==> src/rtl/tmr_fault_manager_if.sv <==
// tmr_fault_manager_if: replica buses in, voted bus and supervisor status out.
// TMR_ERR_INJECT_EN adds the err_ctrl fault-injection lines.
interface tmr_fault_manager_if #(parameter int W = 8);
    logic         valid;
    logic [W-1:0] data_a;
    logic [W-1:0] data_b;
    logic [W-1:0] data_c;
    logic [W-1:0] data_out;
    logic [1:0]   mode;
    logic [2:0]   fault_vec;
    logic [2:0]   rep_rst_n;
    logic         tmr_error;
`ifdef TMR_ERR_INJECT_EN
    logic [2:0]   err_ctrl;
    modport slave (input valid, data_a, data_b, data_c, err_ctrl,
                   output data_out, mode, fault_vec, rep_rst_n, tmr_error);
    modport master (output valid, data_a, data_b, data_c, err_ctrl,
                    input data_out, mode, fault_vec, rep_rst_n, tmr_error);
`else
    modport slave (input valid, data_a, data_b, data_c,
                   output data_out, mode, fault_vec, rep_rst_n, tmr_error);
    modport master (output valid, data_a, data_b, data_c,
                    input data_out, mode, fault_vec, rep_rst_n, tmr_error);
`endif
endinterface

==> src/rtl/tmr_fault_manager.sv <==
// tmr_fault_manager: votes three replica buses, fences/resyncs a faulty replica, sticks in FAIL.
// Optional TMR_ERR_INJECT_EN: per-replica bus inversion before voting.
module tmr_fault_manager #(
    parameter int W            = 8,
    parameter int FAULT_THRESH = 4,
    parameter int RESYNC_CYC   = 16,
    parameter int PROBATION    = 32,
    parameter int MAX_RETRY    = 2
) (
    input logic                 clk,
    input logic                 rst,
    tmr_fault_manager_if.slave  bus
);
    localparam int FW = $clog2(FAULT_THRESH + 1);
    localparam int RW = $clog2(RESYNC_CYC + 1);
    localparam int PW = $clog2(PROBATION + 1);
    localparam int TW = $clog2(MAX_RETRY + 2);
    localparam logic [FW-1:0] FT      = FW'(FAULT_THRESH);
    localparam logic [RW-1:0] RS_LAST = RW'(RESYNC_CYC - 1);
    localparam logic [PW-1:0] PR_LAST = PW'(PROBATION - 1);
    localparam logic [TW-1:0] RT_MAX  = TW'(MAX_RETRY);

    typedef enum logic [2:0] {ST_TMR, ST_RESET, ST_PROBE, ST_PERM, ST_FAIL} state_t;

    state_t        r_state;
    logic [1:0]    r_mode;
    logic [2:0]    r_fvec;
    logic [2:0]    r_rrn;
    logic          r_err;
    logic [FW-1:0] r_mis [3];
    logic [FW-1:0] r_pair;
    logic [RW-1:0] r_rs;
    logic [PW-1:0] r_prob;
    logic [TW-1:0] r_retry;

    logic [W-1:0]  w_d [3];
    logic [W-1:0]  w_maj;
    logic [FW-1:0] w_mis_nxt [3];
    logic [FW-1:0] w_pair_nxt;
    logic [2:0]    w_hit;
    logic [1:0]    w_f, w_p0, w_p1;
    logic          w_dup, w_pdis, w_fmm, w_multi;

`ifdef TMR_ERR_INJECT_EN
    assign w_d[0] = bus.data_a ^ {W{bus.err_ctrl[0]}};
    assign w_d[1] = bus.data_b ^ {W{bus.err_ctrl[1]}};
    assign w_d[2] = bus.data_c ^ {W{bus.err_ctrl[2]}};
`else
    assign w_d[0] = bus.data_a;
    assign w_d[1] = bus.data_b;
    assign w_d[2] = bus.data_c;
`endif

    assign w_maj = (w_d[0] & w_d[1]) | (w_d[1] & w_d[2]) | (w_d[0] & w_d[2]);
    // healthy pair is the two replicas not marked in fault_vec, lower index first
    assign w_f   = r_fvec[1] ? 2'd1 : (r_fvec[2] ? 2'd2 : 2'd0);
    assign w_p0  = r_fvec[0] ? 2'd1 : 2'd0;
    assign w_p1  = r_fvec[2] ? 2'd1 : 2'd2;
    assign w_dup = (r_state == ST_RESET) || (r_state == ST_PROBE) || (r_state == ST_PERM);
    assign w_pdis = bus.valid && (w_d[w_p0] != w_d[w_p1]);
    assign w_fmm  = w_d[w_f] != w_d[w_p0];
    assign w_pair_nxt = !bus.valid ? r_pair : (w_pdis ? (r_pair == FT ? r_pair : r_pair + 1'b1) : '0);
    assign w_multi = (w_hit[0] & w_hit[1]) | (w_hit[1] & w_hit[2]) | (w_hit[0] & w_hit[2]);

    always_comb begin
        for (int i = 0; i < 3; i++) begin
            w_mis_nxt[i] = !bus.valid ? r_mis[i] :
                           (w_d[i] != w_maj) ? (r_mis[i] == FT ? r_mis[i] : r_mis[i] + 1'b1) : '0;
            w_hit[i]     = w_mis_nxt[i] == FT;
        end
    end

    assign bus.data_out  = w_dup ? w_d[w_p0] : w_maj;
    assign bus.mode      = r_mode;
    assign bus.fault_vec = r_fvec;
    assign bus.rep_rst_n = r_rrn;
    assign bus.tmr_error = r_err;

    always_ff @(posedge clk or negedge rst) begin
        if (!rst) begin
            r_state <= ST_TMR;
            r_mode  <= 2'b00;
            r_fvec  <= 3'b000;
            r_rrn   <= 3'b111;
            r_err   <= 1'b0;
            r_mis   <= '{default: '0};
            r_pair  <= '0;
            r_rs    <= '0;
            r_prob  <= '0;
            r_retry <= '0;
        end else begin
            case (r_state)
                ST_TMR: begin
                    r_mis <= w_mis_nxt;
                    if (w_multi) begin
                        r_state <= ST_FAIL;
                        r_mode  <= 2'b11;
                        r_err   <= 1'b1;
                    end else if (|w_hit) begin
                        r_state <= ST_RESET;
                        r_mode  <= 2'b01;
                        r_fvec  <= w_hit;
                        r_rrn   <= ~w_hit;
                        r_mis   <= '{default: '0};
                        r_pair  <= '0;
                        r_rs    <= '0;
                        r_prob  <= '0;
                        r_retry <= '0;
                    end
                end
                ST_RESET, ST_PROBE, ST_PERM: begin
                    r_pair <= w_pair_nxt;
                    if (w_pair_nxt == FT) begin
                        r_state <= ST_FAIL;
                        r_mode  <= 2'b11;
                        r_err   <= 1'b1;
                        r_rrn   <= 3'b111;
                    end else if (r_state == ST_RESET) begin
                        r_rs <= r_rs + 1'b1;
                        if (r_rs == RS_LAST) begin
                            r_state <= ST_PROBE;
                            r_rrn   <= 3'b111;
                        end
                    end else if (r_state == ST_PROBE && bus.valid && !w_pdis) begin
                        if (w_fmm) begin
                            r_rrn   <= ~r_fvec;
                            r_state <= (r_retry == RT_MAX) ? ST_PERM : ST_RESET;
                            r_retry <= r_retry + 1'b1;
                            r_rs    <= '0;
                            r_prob  <= '0;
                        end else if (r_prob == PR_LAST) begin
                            r_state <= ST_TMR;
                            r_mode  <= 2'b00;
                            r_fvec  <= 3'b000;
                            r_pair  <= '0;
                            r_prob  <= '0;
                            r_retry <= '0;
                        end else begin
                            r_prob <= r_prob + 1'b1;
                        end
                    end
                end
                default: ;
            endcase
        end
    end
endmodule

==> src/flat_wrapper.sv <==
// flat-port wrapper written by rule: the top's interface ports become plain ports
module tmr_fault_manager_flat 
#(
    parameter int W            = 8,
    parameter int FAULT_THRESH = 4,
    parameter int RESYNC_CYC   = 16,
    parameter int PROBATION    = 32,
    parameter int MAX_RETRY    = 2
)
  (clk, rst, bus_valid, bus_data_a, bus_data_b, bus_data_c, bus_data_out, bus_mode, bus_fault_vec, bus_rep_rst_n, bus_tmr_error);
  tmr_fault_manager_if #(.W(W)) bus_i ();
  input logic clk;
  input logic rst;
  input wire logic [$bits(bus_i.valid)-1:0] bus_valid;
  input wire logic [$bits(bus_i.data_a)-1:0] bus_data_a;
  input wire logic [$bits(bus_i.data_b)-1:0] bus_data_b;
  input wire logic [$bits(bus_i.data_c)-1:0] bus_data_c;
  output wire logic [$bits(bus_i.data_out)-1:0] bus_data_out;
  output wire logic [$bits(bus_i.mode)-1:0] bus_mode;
  output wire logic [$bits(bus_i.fault_vec)-1:0] bus_fault_vec;
  output wire logic [$bits(bus_i.rep_rst_n)-1:0] bus_rep_rst_n;
  output wire logic [$bits(bus_i.tmr_error)-1:0] bus_tmr_error;
  assign bus_i.valid = bus_valid;
  assign bus_i.data_a = bus_data_a;
  assign bus_i.data_b = bus_data_b;
  assign bus_i.data_c = bus_data_c;
  assign bus_data_out = bus_i.data_out;
  assign bus_mode = bus_i.mode;
  assign bus_fault_vec = bus_i.fault_vec;
  assign bus_rep_rst_n = bus_i.rep_rst_n;
  assign bus_tmr_error = bus_i.tmr_error;
  tmr_fault_manager #(.W(W), .FAULT_THRESH(FAULT_THRESH), .RESYNC_CYC(RESYNC_CYC), .PROBATION(PROBATION), .MAX_RETRY(MAX_RETRY)) u_core (.clk(clk), .rst(rst), .bus(bus_i));
endmodule
==> config.mk <==
export PLATFORM = asap7
export DESIGN_NAME = tmr_fault_manager_flat
export DESIGN_NICKNAME = d
export VERILOG_FILES = /design/src/rtl/tmr_fault_manager_if.sv /design/src/rtl/tmr_fault_manager.sv /design/src/flat_wrapper.sv
export SDC_FILE = /design/constraint.sdc
export NUM_CORES = 1
export LEC_CHECK = 0
export BUFFER_PORTS_ARGS = -buffer_cell BUFx4_ASAP7_75t_R
export CAP_MARGIN = 20
export CORE_ASPECT_RATIO = 0.6
export CORE_MARGIN = 0.75
export CORE_UTILIZATION = 45
export CORNER = TC
export CTS_CLUSTER_DIAMETER = 40
export CTS_CLUSTER_SIZE = 28
export DETAILED_ROUTE_END_ITERATION = 8
export MAX_ROUTING_LAYER = M5
export PLACE_DENSITY = 0.68
export SKIP_CTS_REPAIR_TIMING = 1
export SLEW_MARGIN = 15
export SYNTH_ARGS = -nofsm -noshare
export SYNTH_HDL_FRONTEND = slang
export SYNTH_SLANG_ARGS = --single-unit
==> constraint.sdc <==
# times in ps, capacitances in fF
create_clock -name clk -period 410 [get_ports clk]
set_input_delay 20.5 -clock clk [delete_from_list [all_inputs] [get_ports clk]]
set_output_delay 20.5 -clock clk [all_outputs]
set_load 2 [all_outputs]
* Word level (Yosys, flattened, before mapping)
Cells that the tools add are included.
** Operators by class
- $add $sub $neg :: 7
- $lt $le $gt $ge :: 3
- Equal/unequal tests :: 40
- Multiplexer cells :: 94
- Bitwise logic cells :: 15
- Reduce and logical (&&, ||, !) cells :: 19
** Operators with widths (count)
- 2-to-1 mux 3 bit :: 40
- 2-to-1 mux 8 bit :: 7
- binary-select mux 8 bit (select 2 bit) :: 3
- 2-to-1 mux 6 bit :: 7
- inequality test 8 bit :: 5
- 2-to-1 mux 2 bit :: 17
- 2-to-1 mux 5 bit :: 6
- bitwise AND 8 bit :: 3
- equality test 3 bit (second input constant) :: 8
- one-hot mux 3 bit (2 select lines) :: 4
- AND reduction 6 bit :: 4
- 2-to-1 mux 9 bit :: 2
- inequality test 3 x 1 -> 1 bit (second input constant) :: 6
- bitwise OR 8 bit :: 2
- adder 3 x 1 -> 3 bit (second input constant) :: 4
- one-hot mux 6 bit (2 select lines) :: 1
- inequality test 2 x 1 -> 1 bit (second input constant) :: 5
- one-hot mux 5 bit (2 select lines) :: 1
- greater-or-equal comparator 3 bit (second input constant) :: 3
- inverter 2 -> 3 bit :: 3
- inequality test 2 bit (second input constant) :: 4
- inequality test 4 x 1 -> 1 bit (second input constant) :: 2
- one-hot mux 2 bit (2 select lines) :: 2
- AND reduction 8 bit :: 1
- 26 further kinds :: 38
** Word-level totals
- Register bits after elaboration :: 37
- Input port bits :: 27
- Output and inout port bits :: 17

* Longest topological paths before layout
Gate-level depths: netlist (run 1).
- Depth after elaboration :: 15
- Gate-level depth with buffers :: 12

* Worst setup path after synthesis (run 1)
Ideal clock, no wire load.
- Path type :: flip-flop to flip-flop
- Start :: register u_core.r_fvec[0] (netlist: u_core.bus.fault_vec[0])
- End :: register u_core.r_rs[1]
- Library setup time :: 26.5 ps
- Arrival :: 405.9 ps
- Data required time :: 383.5 ps
- Slack :: -22.3 ps
- Cell stages (with the launch flop) :: 13
- Buffers on the path :: 3
- Period minus slack after synthesis :: 432.3 ps
- Cell sequence :: DFFASRHQNx1 > BUFx2 > INVx1 > BUFx2 > AO21x1 > XNOR2x2 > OR4x1 > OA211x2 > BUFx2 > OA21x2 > OA22x2 > OA211x2 > OAI22x1
** Between the ends
- Longest elaborated chain between the ends :: 12
- Elaborated cells on any way between the ends :: 17
** Ends and longest elaborated chain
- start: declaration :: RTL line tmr_fault_manager.sv:27 : logic [2:0] r_fvec;
- start signal: assignment :: RTL line tmr_fault_manager.sv:102 : r_fvec <= w_hit;
- 2-to-1 mux 1 bit (*) :: RTL line tmr_fault_manager.sv:57 : assign w_p0 = r_fvec[0] ? 2'd1 : 2'd0;
- inverter 2 -> 3 bit (implied by the code) (*) :: RTL line tmr_fault_manager.sv:60, tmr_fault_manager.sv:61
- binary-select mux 8 bit (select 2 bit) (*) :: RTL line tmr_fault_manager.sv:60, tmr_fault_manager.sv:61
- 2-to-1 mux 8 bit (implied by the code) (*) (2 in series) :: RTL line tmr_fault_manager.sv:60, tmr_fault_manager.sv:61
- inequality test 8 bit :: RTL line tmr_fault_manager.sv:60 : assign w_pdis = bus.valid && (w_d[w_p0] != w_d[w_p1]);
- logical AND 1 bit :: RTL line tmr_fault_manager.sv:60
- 2-to-1 mux 3 bit (2 in series) :: RTL line tmr_fault_manager.sv:62 : assign w_pair_nxt = !bus.valid ? r_pair : (w_pdis ? (r_pair == FT ? r_pair : r_pair + 1'b1) : '0);
- equality test 3 bit :: RTL line tmr_fault_manager.sv:113 : if (w_pair_nxt == FT) begin
- inequality test 2 bit (no line)
- AND reduction 6 bit (no line) (*)
- end signal: assignment :: RTL line tmr_fault_manager.sv:119 : r_rs <= r_rs + 1'b1;
- end: declaration :: RTL line tmr_fault_manager.sv:32 : logic [RW-1:0] r_rs;
Every way passes the cells marked *; elsewhere a longest branch is shown, timed or not. The select of a mux whose other input is x is not followed.
A chain may end at the register's enable or synchronous reset.

* Worst setup path in the final report (run 1)
Ends and elaborated chain as after synthesis.

==> flow_metrics.env, run 1 <==
export IMPL_syn_avg_cell_area_um2=0.120
export IMPL_ys_warn_count=1
export IMPL_cp_end_kind="flop"
export IMPL_boundaryPins=44
export IMPL_synthArstFlopShare_pct=100
export IMPL_worst_pin_slew_ps=107
export IMPL_comb_power_share_pct=34.4
export IMPL_cp_top_family="compound AO/OA/AOI/OAI gates"
export IMPL_final_period_utilization_pct=97.6
export IMPL_register_area_um2=14.0
export IMPL_clock_fmax_mhz=2500
export IMPL_dr_wl_m3_um=583
export IMPL_ys_ff_latch=37
export IMPL_start_kind="flop"
export IMPL_required_ps=448
export IMPL_start_util_pct=45.9
export IMPL_cts_tree="done"
export IMPL_gp_congestion=0.702
export IMPL_die_w_um=16.2
export IMPL_core_area_um2=126
export IMPL_final_cells=654
export IMPL_finalClockSkew_ps=3.77
export IMPL_ys_seq_area_share_pct=24.2
export IMPL_synth_most_common_cell="AND3x1"
export IMPL_port_buffers=43
export IMPL_path_cells="INVx2 -> AO21x1 -> XNOR2x2 -> OR4x1 -> OA211x2 -> OA21x2 -> OA22x2 -> OA211x2 -> OAI22x1"
export IMPL_fin_tns_setup_ps=0
export IMPL_wl_m4_um=227
export IMPL_wl_per_cell_um=2.23
export IMPL_cp_arrival_ps=438
export IMPL_grt_pass1_wl_um=2310
export IMPL_grt_overflow_total=0
export IMPL_gr_usage_all_layers_pct=13.8
export IMPL_swShare_pct=33.1
export IMPL_ir_worst_vdd_mv=1.37
export IMPL_viasPerCell=8.00
export IMPL_synthFlopType="DFFASRHQNx1"
export IMPL_path_buf_inv=1
export IMPL_power_leakage_nw=63.4
export IMPL_clockBufferDepth=2
export IMPL_pwr_share_seq_pct=33.4
export IMPL_area_delta_synth_final_pct=17.5
export IMPL_slew_violations=0
export IMPL_clk_pin_slew_ps=23
export IMPL_numCtsBuffers=5
export IMPL_switchingPower_uw=73.6
export IMPL_drv_cap=0
export IMPL_path_class="flop to flop"
export IMPL_netlist_top_cells_area="DFFASRHQNx1, AND3x1, AO21x1"
export IMPL_grt_max_degree=38
export IMPL_vias=5229
export IMPL_finalPower_uw=222
export IMPL_die_area_um2=166
export IMPL_core_rowCount=32
export IMPL_drt_iter0_drc=159
export IMPL_fillers=665
export IMPL_hp_class="input pin to async pin"
export IMPL_first_global_vias=4579
export IMPL_p_clk_share_pct=32.2
export IMPL_slew_headroom_pct=66.4
export IMPL_critPathMostFrequentCell="OA211x2"
export IMPL_dp_hpwl_um=1160
export IMPL_dr_pass1_iters=4
export IMPL_critPathMaxFanout=15
export IMPL_post_synth_top_area_cell="DFFASRHQNx1"
export IMPL_syn_inst=484
export IMPL_layout_nets=616
export IMPL_yosysUniqueCellTypes=46
export IMPL_period_needed_ps=400
export IMPL_multi_input_area_um2=38.1
export IMPL_cts_sinks=37
export IMPL_syn_cell_area_um2=58.1
export IMPL_layout_drive_gt1_share_pct=38.6
export IMPL_cp_slowest_cell="DFFASRHQNx1"
export IMPL_clock_latency_ps=58
export IMPL_die_y_um=10.3
export IMPL_power_density_nw_per_um2=3260
export IMPL_htree_levels=2
export IMPL_antennaDiodeCount=0
export IMPL_slowest_delay_ps=74
export IMPL_setup_viol=0
export IMPL_ant_nets=0
export IMPL_hold_violations=0
export IMPL_rsz0062_at_grt="no"
export IMPL_p_int_uw=149
export IMPL_cts_root_buf="BUFx4"
export IMPL_outcome="finished clean"
export IMPL_synth_top_area_share_pct=24.2
export IMPL_drc=0
export IMPL_synth_common_cells="AND3x1, INVx1, DFFASRHQNx1"
export IMPL_wirelength_m2_um=624
export IMPL_wirelength_um=1460
export IMPL_dpl_cell_count=637
-- cell usage in the layout, fill, tap and decap left out, drive strengths merged, types with 2 or more instances in the layout --
master / n
OR4: 21
AND2: 28
AND3: 59
AOI21: 6
OR3: 22
OAI21: 13
OA21: 9
NOR3: 2
AO33: 7
OA222: 3
AO221: 6
OA22: 3
TIEHI: 37
OAI22: 7
OA211: 19
AND4: 6
XOR2: 17
NAND2: 27
OA31: 2
INV: 63
XNOR2: 18
BUF: 100
OR2: 8
AO32: 13
OR5: 2
DFFASRHQN: 37
AO21: 37
NOR2: 9
AO22: 4
-- registers in the layout (all words and copies together), names as in the netlist, 3 cells and up --
name                  flops
u_core.bus.fault_vec      3
u_core.bus.rep_rst_n      3
u_core.r_mis              9
u_core.r_pair             3
u_core.r_prob             6
u_core.r_rs               5
u_core.r_state            3
-- routing by layer --
metal  share of wire, %  track usage (%)
M2                   43             29.9
M3                   40             16.7
M4                   16             4.62
M5                  1.5             1.31
M6                    0                -
M7                    0                -
-- final timing paths --
check | startpoint | endpoint | slack [ps] | cells after the start
max in group asynchronous | rst | u_core.r_mis[1] | 314 | 5
worst min-delay path | rst | u_core.r_rs[4] | 10 | 4
min in group clk | bus_valid | u_core.r_pair[0] | 25 | 4
worst max-delay path | u_core.bus.fault_vec[0] | u_core.r_rs[1] | 10 | 9
worst max register to register | u_core.bus.fault_vec[0] | u_core.r_rs[1] | 10 | 9
worst min register to register | u_core.bus.tmr_error | u_core.bus.tmr_error | 56 | 1
-- layout make-up --
cell class                      instances  share of cell area [%]
Sequential cell                        37                    20.6
Multi-Input combinational cell        353                    55.8
Tap cell                               64                    2.74
Tie cell                               37                    2.37
Timing Repair Buffer                   93                    13.1
Clock inverter                          1                   0.107
Clock buffer                            7                    1.11
Inverter                               62                    4.17
-- power groups by stage --
| stage | Sequential (mW) | Clock [mW] | Combinational, mW |
|---|---|---|---|
| 3_3_place_gp | 0.0767 | 0 | 0.0745 |
| 6_report | 0.0742 | 0.0715 | 0.0765 |
| 2_1_floorplan | 0.0767 | 0 | 0.0520 |
| 4_1_cts | 0.0742 | 0.0728 | 0.0752 |
| 5_1_grt | 0.0742 | 0.0764 | 0.0796 |
| 3_5_place_dp | 0.0767 | 0 | 0.0750 |
-- worst register-to-register path: stages, from the launching register on --
cell,delay [ps]
DFFASRHQNx1,74
INVx2,39
AO21x1,33
XNOR2x2,36
OR4x1,37
OA211x2,45
OA21x2,32
OA22x2,31
OA211x2,41
OAI22x1,15
-- cells by family after synthesis --
kind of cell,after synthesis,share of synthesized area [%]
and+or+nand+nor,186,29.4
AOI/OAI and AO/OA,131,26.3
buffers and inverters,93,10.1
DFF,37,24.2
xor gates and xnor gates,35,9.67
adders and majority gates,1,0.226
other,1,0.0753
-- metrics by stage --
stage               utilization (%)  hold WS (ps)  area, um^2  worst slack (ps)
global placement               52.7          41.2        66.7              3.45
CTS                            53.4         -23.4        67.5              4.48
global route                   54.0          11.5        68.2             0.520
floorplan                         -         -6.17        59.7            -0.453
finish                         54.0          9.80        68.2              9.73
detailed placement             52.7          41.7        66.7             -2.76
(Power assumes the default switching activity.)
==> run 2: changes to the inputs <==
--- a/config.mk
+++ b/config.mk
@@ -15,7 +15,7 @@
 export CTS_CLUSTER_SIZE = 28
 export DETAILED_ROUTE_END_ITERATION = 8
 export MAX_ROUTING_LAYER = M5
-export PLACE_DENSITY = 0.68
+export PLACE_DENSITY = 0.65
 export SKIP_CTS_REPAIR_TIMING = 1
 export SLEW_MARGIN = 15
 export SYNTH_ARGS = -nofsm -noshare
==> constraint.sdc (replaced) <==
# times in ps, capacitances in fF
create_clock -name clk -period 510 [get_ports clk]
set_input_delay 25.5 -clock clk [delete_from_list [all_inputs] [get_ports clk]]
set_output_delay 25.5 -clock clk [all_outputs]
set_load 2 [all_outputs]
==> flow_metrics.env, run 2 (synthesized netlist as in run 1, its figures left out) <==
export IMPL_outcome="finished clean"
export IMPL_clock_fmax_mhz=2290
export IMPL_required_ps=548
export IMPL_gp_congestion=0.691
export IMPL_hp_class="input pin to async pin"
export IMPL_switchingPower_uw=56.2
export IMPL_ant_nets=0
export IMPL_slowest_delay_ps=83
export IMPL_fillers=701
export IMPL_rsz0062_at_grt="no"
export IMPL_first_global_vias=4212
export IMPL_boundaryPins=44
export IMPL_fin_tns_setup_ps=0
export IMPL_ir_worst_vdd_mv=0.846
export IMPL_drt_iter0_drc=172
export IMPL_finalClockSkew_ps=3.80
export IMPL_swShare_pct=31.2
export IMPL_core_rowCount=32
export IMPL_wl_per_cell_um=2.25
export IMPL_final_common_cell="AND3x1"
export IMPL_final_period_utilization_pct=85.8
export IMPL_start_util_pct=45.9
export IMPL_die_y_um=10.3
export IMPL_worst_pin_slew_ps=141
export IMPL_comb_power_share_pct=31.0
export IMPL_die_w_um=16.2
export IMPL_path_cells="INVx1 -> AO21x1 -> XNOR2x2 -> AOI211x1 -> AND2x2 -> OR2x2 -> OA22x2 -> OA211x2 -> OAI22x1"
export IMPL_viasPerCell=8.11
export IMPL_pwr_share_seq_pct=33.1
export IMPL_cts_root_buf="BUFx4"
export IMPL_htree_levels=2
export IMPL_dr_wl_m3_um=536
export IMPL_gr_usage_all_layers_pct=12.8
export IMPL_p_int_uw=124
export IMPL_grt_overflow_total=0
export IMPL_dp_hpwl_um=1080
export IMPL_path_buf_inv=1
export IMPL_p_clk_share_pct=35.9
export IMPL_largest_reg_flops=9
export IMPL_cp_end_kind="flop"
export IMPL_cts_sinks=37
export IMPL_start_kind="flop"
export IMPL_dr_pass1_iters=4
export IMPL_power_leakage_nw=56.9
export IMPL_period_needed_ps=438
export IMPL_layout_drive_gt1_share_pct=33.5
export IMPL_grt_max_degree=38
export IMPL_grt_pass1_wl_um=2120
export IMPL_wirelength_um=1370
export IMPL_slew_violations=0
export IMPL_drv_cap=0
export IMPL_power_density_nw_per_um2=2800
export IMPL_antennaDiodeCount=0
export IMPL_cp_top_family="compound AO/OA/AOI/OAI gates"
export IMPL_numCtsBuffers=5
export IMPL_hold_violations=0
export IMPL_path_class="flop to flop"
export IMPL_largest_registers="u_core.r_mis (9), u_core.r_prob (6), u_core.r_rs (5)"
export IMPL_largest_register="u_core.r_mis"
export IMPL_setup_viol=0
export IMPL_fin_area_um2=64.3
export IMPL_port_buffers=43
export IMPL_core_area_um2=126
export IMPL_slew_headroom_pct=55.9
export IMPL_layout_nets=572
export IMPL_clk_pin_slew_ps=23
export IMPL_drc=0
export IMPL_layout_common_cells="AND3x1, INVx1, BUFx4"
export IMPL_multi_input_area_um2=38.1
export IMPL_clock_latency_ps=57
export IMPL_final_util_pct=50.9
export IMPL_cp_arrival_ps=476
export IMPL_register_area_um2=14.0
export IMPL_vias=4945
export IMPL_cts_tree="done"
export IMPL_clockBufferDepth=2
export IMPL_area_delta_synth_final_pct=10.7
export IMPL_place_area_um2=63.1
export IMPL_wl_m4_um=181
export IMPL_wirelength_m2_um=635
export IMPL_critPathMaxFanout=10
export IMPL_cp_slowest_cell="DFFASRHQNx1"
export IMPL_die_area_um2=166
export IMPL_top_layer_used="M5"
-- run 2: changes by cell type in the layout (fill, tap and decap cells not counted) --
cell and delta:
INVx3 -1, INVx1 +1, BUFx6f -4, BUFx8 -1, BUFx2 -1, BUFx3 -39, BUFx10 +2, INVx2 -1
-- run 2: per-layer routing --
| layer | GRT usage [%] | up-vias |
|---|---|---|
| M7 | - | - |
| M6 | - | 0 |
| M5 | 1.29 | 0 |
| M4 | 2.57 | 36 |
| M3 | 15.0 | 371 |
| M2 | 29.9 | 2712 |
| M1 | - | 1826 |
-- run 2: per-stage QoR --
step	setup slack, ps	total power [mW]	hold slack [ps]	cells
5_1_grt	62.2	0.186	8.78	610
4_1_cts	76.3	0.180	-18.0	607
3_3_place_gp	46.5	0.116	45.8	599
2_1_floorplan	77.7	0.104	-1.17	520
3_5_place_dp	43.4	0.116	46.6	599
6_report	72.4	0.180	8.63	610
-- run 2: worst reg2reg max path, delay by kind of cell (launching register included) --
family | cells | stage delay, ps
buffers and inverters | 1 | 47
XOR/XNOR | 1 | 31
AO/OA/AOI/OAI | 5 | 180
AND/OR/NAND/NOR | 2 | 79
flip-flops | 1 | 83
-- run 2: power by group through the flow --
stage	sequential [mW]	combinational (mW)	clock, mW
6_report	0.0597	0.0558	0.0647
5_1_grt	0.0596	0.0578	0.0684
4_1_cts	0.0597	0.0548	0.0655
3_5_place_dp	0.0616	0.0546	0
3_3_place_gp	0.0616	0.0545	0
2_1_floorplan	0.0617	0.0418	0
-- run 2: path summary, 6_finish.rpt --
kind                                              start                   end  slack [ps]  cells after the start
worst max-delay path            u_core.bus.fault_vec[2]      u_core.r_prob[3]          72                      9
worst min-delay path                                rst      u_core.r_prob[5]           9                      3
worst max register to register  u_core.bus.fault_vec[2]      u_core.r_prob[3]          72                      9
worst min register to register     u_core.bus.tmr_error  u_core.bus.tmr_error          56                      1
max in group asynchronous                           rst     u_core.r_retry[1]         438                      4
min in group clk                              bus_valid      u_core.r_pair[0]          14                      3
-- run 2: area by class of cell --
cell class / instances / share of cell area (%)
multi-input cells: 353 / 59.3
flip-flops and latches: 37 / 21.8
repair buffers: 49 / 7.57
inverters: 62 / 4.40
well taps: 64 / 2.90
tie cells: 37 / 2.52
clock buffers: 8 / 1.54
==> run 3: changes to the inputs <==
--- a/config.mk
+++ b/config.mk
@@ -5,6 +5,7 @@
 export SDC_FILE = /design/constraint.sdc
 export NUM_CORES = 1
 export LEC_CHECK = 0
+export ABC_AREA = 1
 export BUFFER_PORTS_ARGS = -buffer_cell BUFx4_ASAP7_75t_R
 export CAP_MARGIN = 20
 export CORE_ASPECT_RATIO = 0.6
@@ -12,10 +13,8 @@
 export CORE_UTILIZATION = 45
 export CORNER = TC
 export CTS_CLUSTER_DIAMETER = 40
-export CTS_CLUSTER_SIZE = 28
 export DETAILED_ROUTE_END_ITERATION = 8
 export MAX_ROUTING_LAYER = M5
-export PLACE_DENSITY = 0.65
 export SKIP_CTS_REPAIR_TIMING = 1
 export SLEW_MARGIN = 15
 export SYNTH_ARGS = -nofsm -noshare
==> flow_metrics.env, run 3 <==
export IMPL_cts_tree="done"
export IMPL_post_synth_top_area_cell="DFFASRHQNx1"
export IMPL_grt_overflow_total=0
export IMPL_clk_pin_slew_ps=25
export IMPL_fillers=833
export IMPL_core_area_um2=159
export IMPL_largest_reg_flops=9
export IMPL_syn_avg_cell_area_um2=0.114
export IMPL_yosysUniqueCellTypes=29
export IMPL_antennaDiodeCount=0
export IMPL_hp_class="input pin to async pin"
export IMPL_fin_tns_setup_ps=0
export IMPL_synthArstFlopShare_pct=100
export IMPL_rsz0062_at_grt="no"
export IMPL_final_cells=760
export IMPL_multi_input_area_um2=49.5
export IMPL_dr_pass1_iters=6
export IMPL_layout_drive_gt1_share_pct=22.8
export IMPL_final_util_pct=49.1
export IMPL_place_area_um2=76.8
export IMPL_drt_iter0_drc=109
export IMPL_htree_levels=2
export IMPL_area_delta_synth_final_pct=7.77
export IMPL_slew_violations=0
export IMPL_final_common_cell="INVx1"
export IMPL_start_kind="flop"
export IMPL_cts_sinks=37
export IMPL_clockBufferDepth=2
export IMPL_port_buffers=43
export IMPL_synth_top_area_share_pct=19.4
export IMPL_dp_hpwl_um=1180
export IMPL_worst_r2r_path_depth=15
export IMPL_ys_seq_area_share_pct=19.4
export IMPL_first_global_vias=4758
export IMPL_outcome="finished clean"
export IMPL_slew_headroom_pct=51.7
export IMPL_dpl_cell_count=749
export IMPL_power_leakage_nw=61.0
export IMPL_layout_nets=714
export IMPL_viasPerCell=6.82
export IMPL_ys_warn_count=1
export IMPL_hold_violations=0
export IMPL_holdWs_ps=8.80
export IMPL_gr_usage_all_layers_pct=11.9
export IMPL_layout_common_cells="INVx1, NAND2x1, OAI21x1"
export IMPL_setup_viol=0
export IMPL_grt_max_degree=38
export IMPL_syn_inst=631
export IMPL_drc=0
export IMPL_power_density_nw_per_um2=2490
export IMPL_ys_ff_latch=37
export IMPL_ant_nets=0
export IMPL_worst_pin_slew_ps=155
export IMPL_cp_end_kind="flop"
export IMPL_largest_register="u_core.r_mis"
export IMPL_wirelength_um=1440
export IMPL_numCtsBuffers=5
export IMPL_largest_registers="u_core.r_mis (9), u_core.r_prob (6), u_core.r_rs (5)"
export IMPL_wl_per_cell_um=1.89
export IMPL_clock_latency_ps=57
export IMPL_finalClockSkew_ps=3.83
export IMPL_vias=5186
export IMPL_period_needed_ps=451
export IMPL_clock_fmax_mhz=2220
export IMPL_die_w_um=17.9
export IMPL_register_area_um2=14.0
export IMPL_synthFlopType="DFFASRHQNx1"
export IMPL_final_period_utilization_pct=88.4
export IMPL_netlist_top_cells_area="DFFASRHQNx1, OAI21x1, NAND2x1"
export IMPL_cts_root_buf="BUFx4"
export IMPL_gp_congestion=0.628
export IMPL_required_ps=550
export IMPL_core_rowCount=36
export IMPL_critPathMaxFanout=23
export IMPL_cp_arrival_ps=491
export IMPL_die_y_um=11.3
export IMPL_die_area_um2=202
export IMPL_synth_common_cells="INVx1, NAND2x1, OAI21x1"
export IMPL_boundaryPins=44
export IMPL_start_util_pct=45.6
export IMPL_fin_area_um2=77.8
export IMPL_grt_pass1_wl_um=2370
export IMPL_drv_cap=0
export IMPL_rrSetupSlack_ps=59
export IMPL_ir_worst_vdd_mv=1.16
export IMPL_synth_most_common_cell="INVx1"
export IMPL_path_class="flop to flop"
export IMPL_syn_cell_area_um2=72.2
run 3: metrics by stage:
stage               setup WS, ps  total power [mW]
floorplan                    102             0.126
global placement            64.6             0.138
detailed placement          60.9             0.139
CTS                         60.7             0.195
global route                42.3             0.203
finish                      59.0             0.194
run 3: cell type report:
class	instances	share of cell area, %
flip-flops and latches	37	18.0
clock buffers	7	0.974
multi-input cells	452	63.7
clock inverters	1	0.0937
repair buffers	51	6.48
tie cells	37	2.08
inverters	103	5.99
well taps	72	2.70
run 3: power by group:
| group | internal (mW) | total, mW | switching [mW] |
|---|---|---|---|
| Sequential | 0.0575 | 0.0575 | 0.0000101 |
| Combinational | 0.0316 | 0.0794 | 0.0478 |
| Clock | 0.0270 | 0.0568 | 0.0298 |
| Total | 0.116 | 0.194 | 0.0777 |
run 3: logic make-up after synthesis:
kind of cell              synth area share, %
and+or+nand+nor                          32.6
AOI/OAI and AO/OA                        28.6
buffers and inverters                    11.9
DFF                                      19.4
xor gates and xnor gates                 7.45
other                                  0.0606
run 3: routing by layer:
metal  vias to the layer above  global-route usage (%)  routed length [um]
M3                         234                    14.6                 566
M6                           0                       -                   0
M2                        2862                    27.1                 724
M4                          28                    2.01                 122
M7                           -                       -                   0
M5                           0                   0.969                  21
M1                        2062                       -                   -
run 3: worst paths after layout:
check / startpoint / end
max in group asynchronous: rst / u_core.r_mis[2]
hold / removal: rst / u_core.r_mis[8]
hold reg to reg: u_core.r_prob[5] / u_core.r_prob[5]
setup / recovery: u_core.bus.fault_vec[2] / u_core.r_prob[0]
min in group clk: bus_valid / u_core.r_mis[1]
setup reg to reg: u_core.bus.fault_vec[2] / u_core.r_prob[0]
run 3: critical path, stage by stage, from the launching register on:
cell,delay (ps)
DFFASRHQNx1,59
BUFx3,50
NAND2x1,34
OAI21x1,20
XNOR2x2,34
NAND2x2,13
NOR2x2,14
NAND2x2,17
AOI21x1,31
NAND2x2,23
NOR2x2,19
NAND2x2,25
INVx3,14
NOR2x2,37
NAND3x1,18
NAND2x1,14
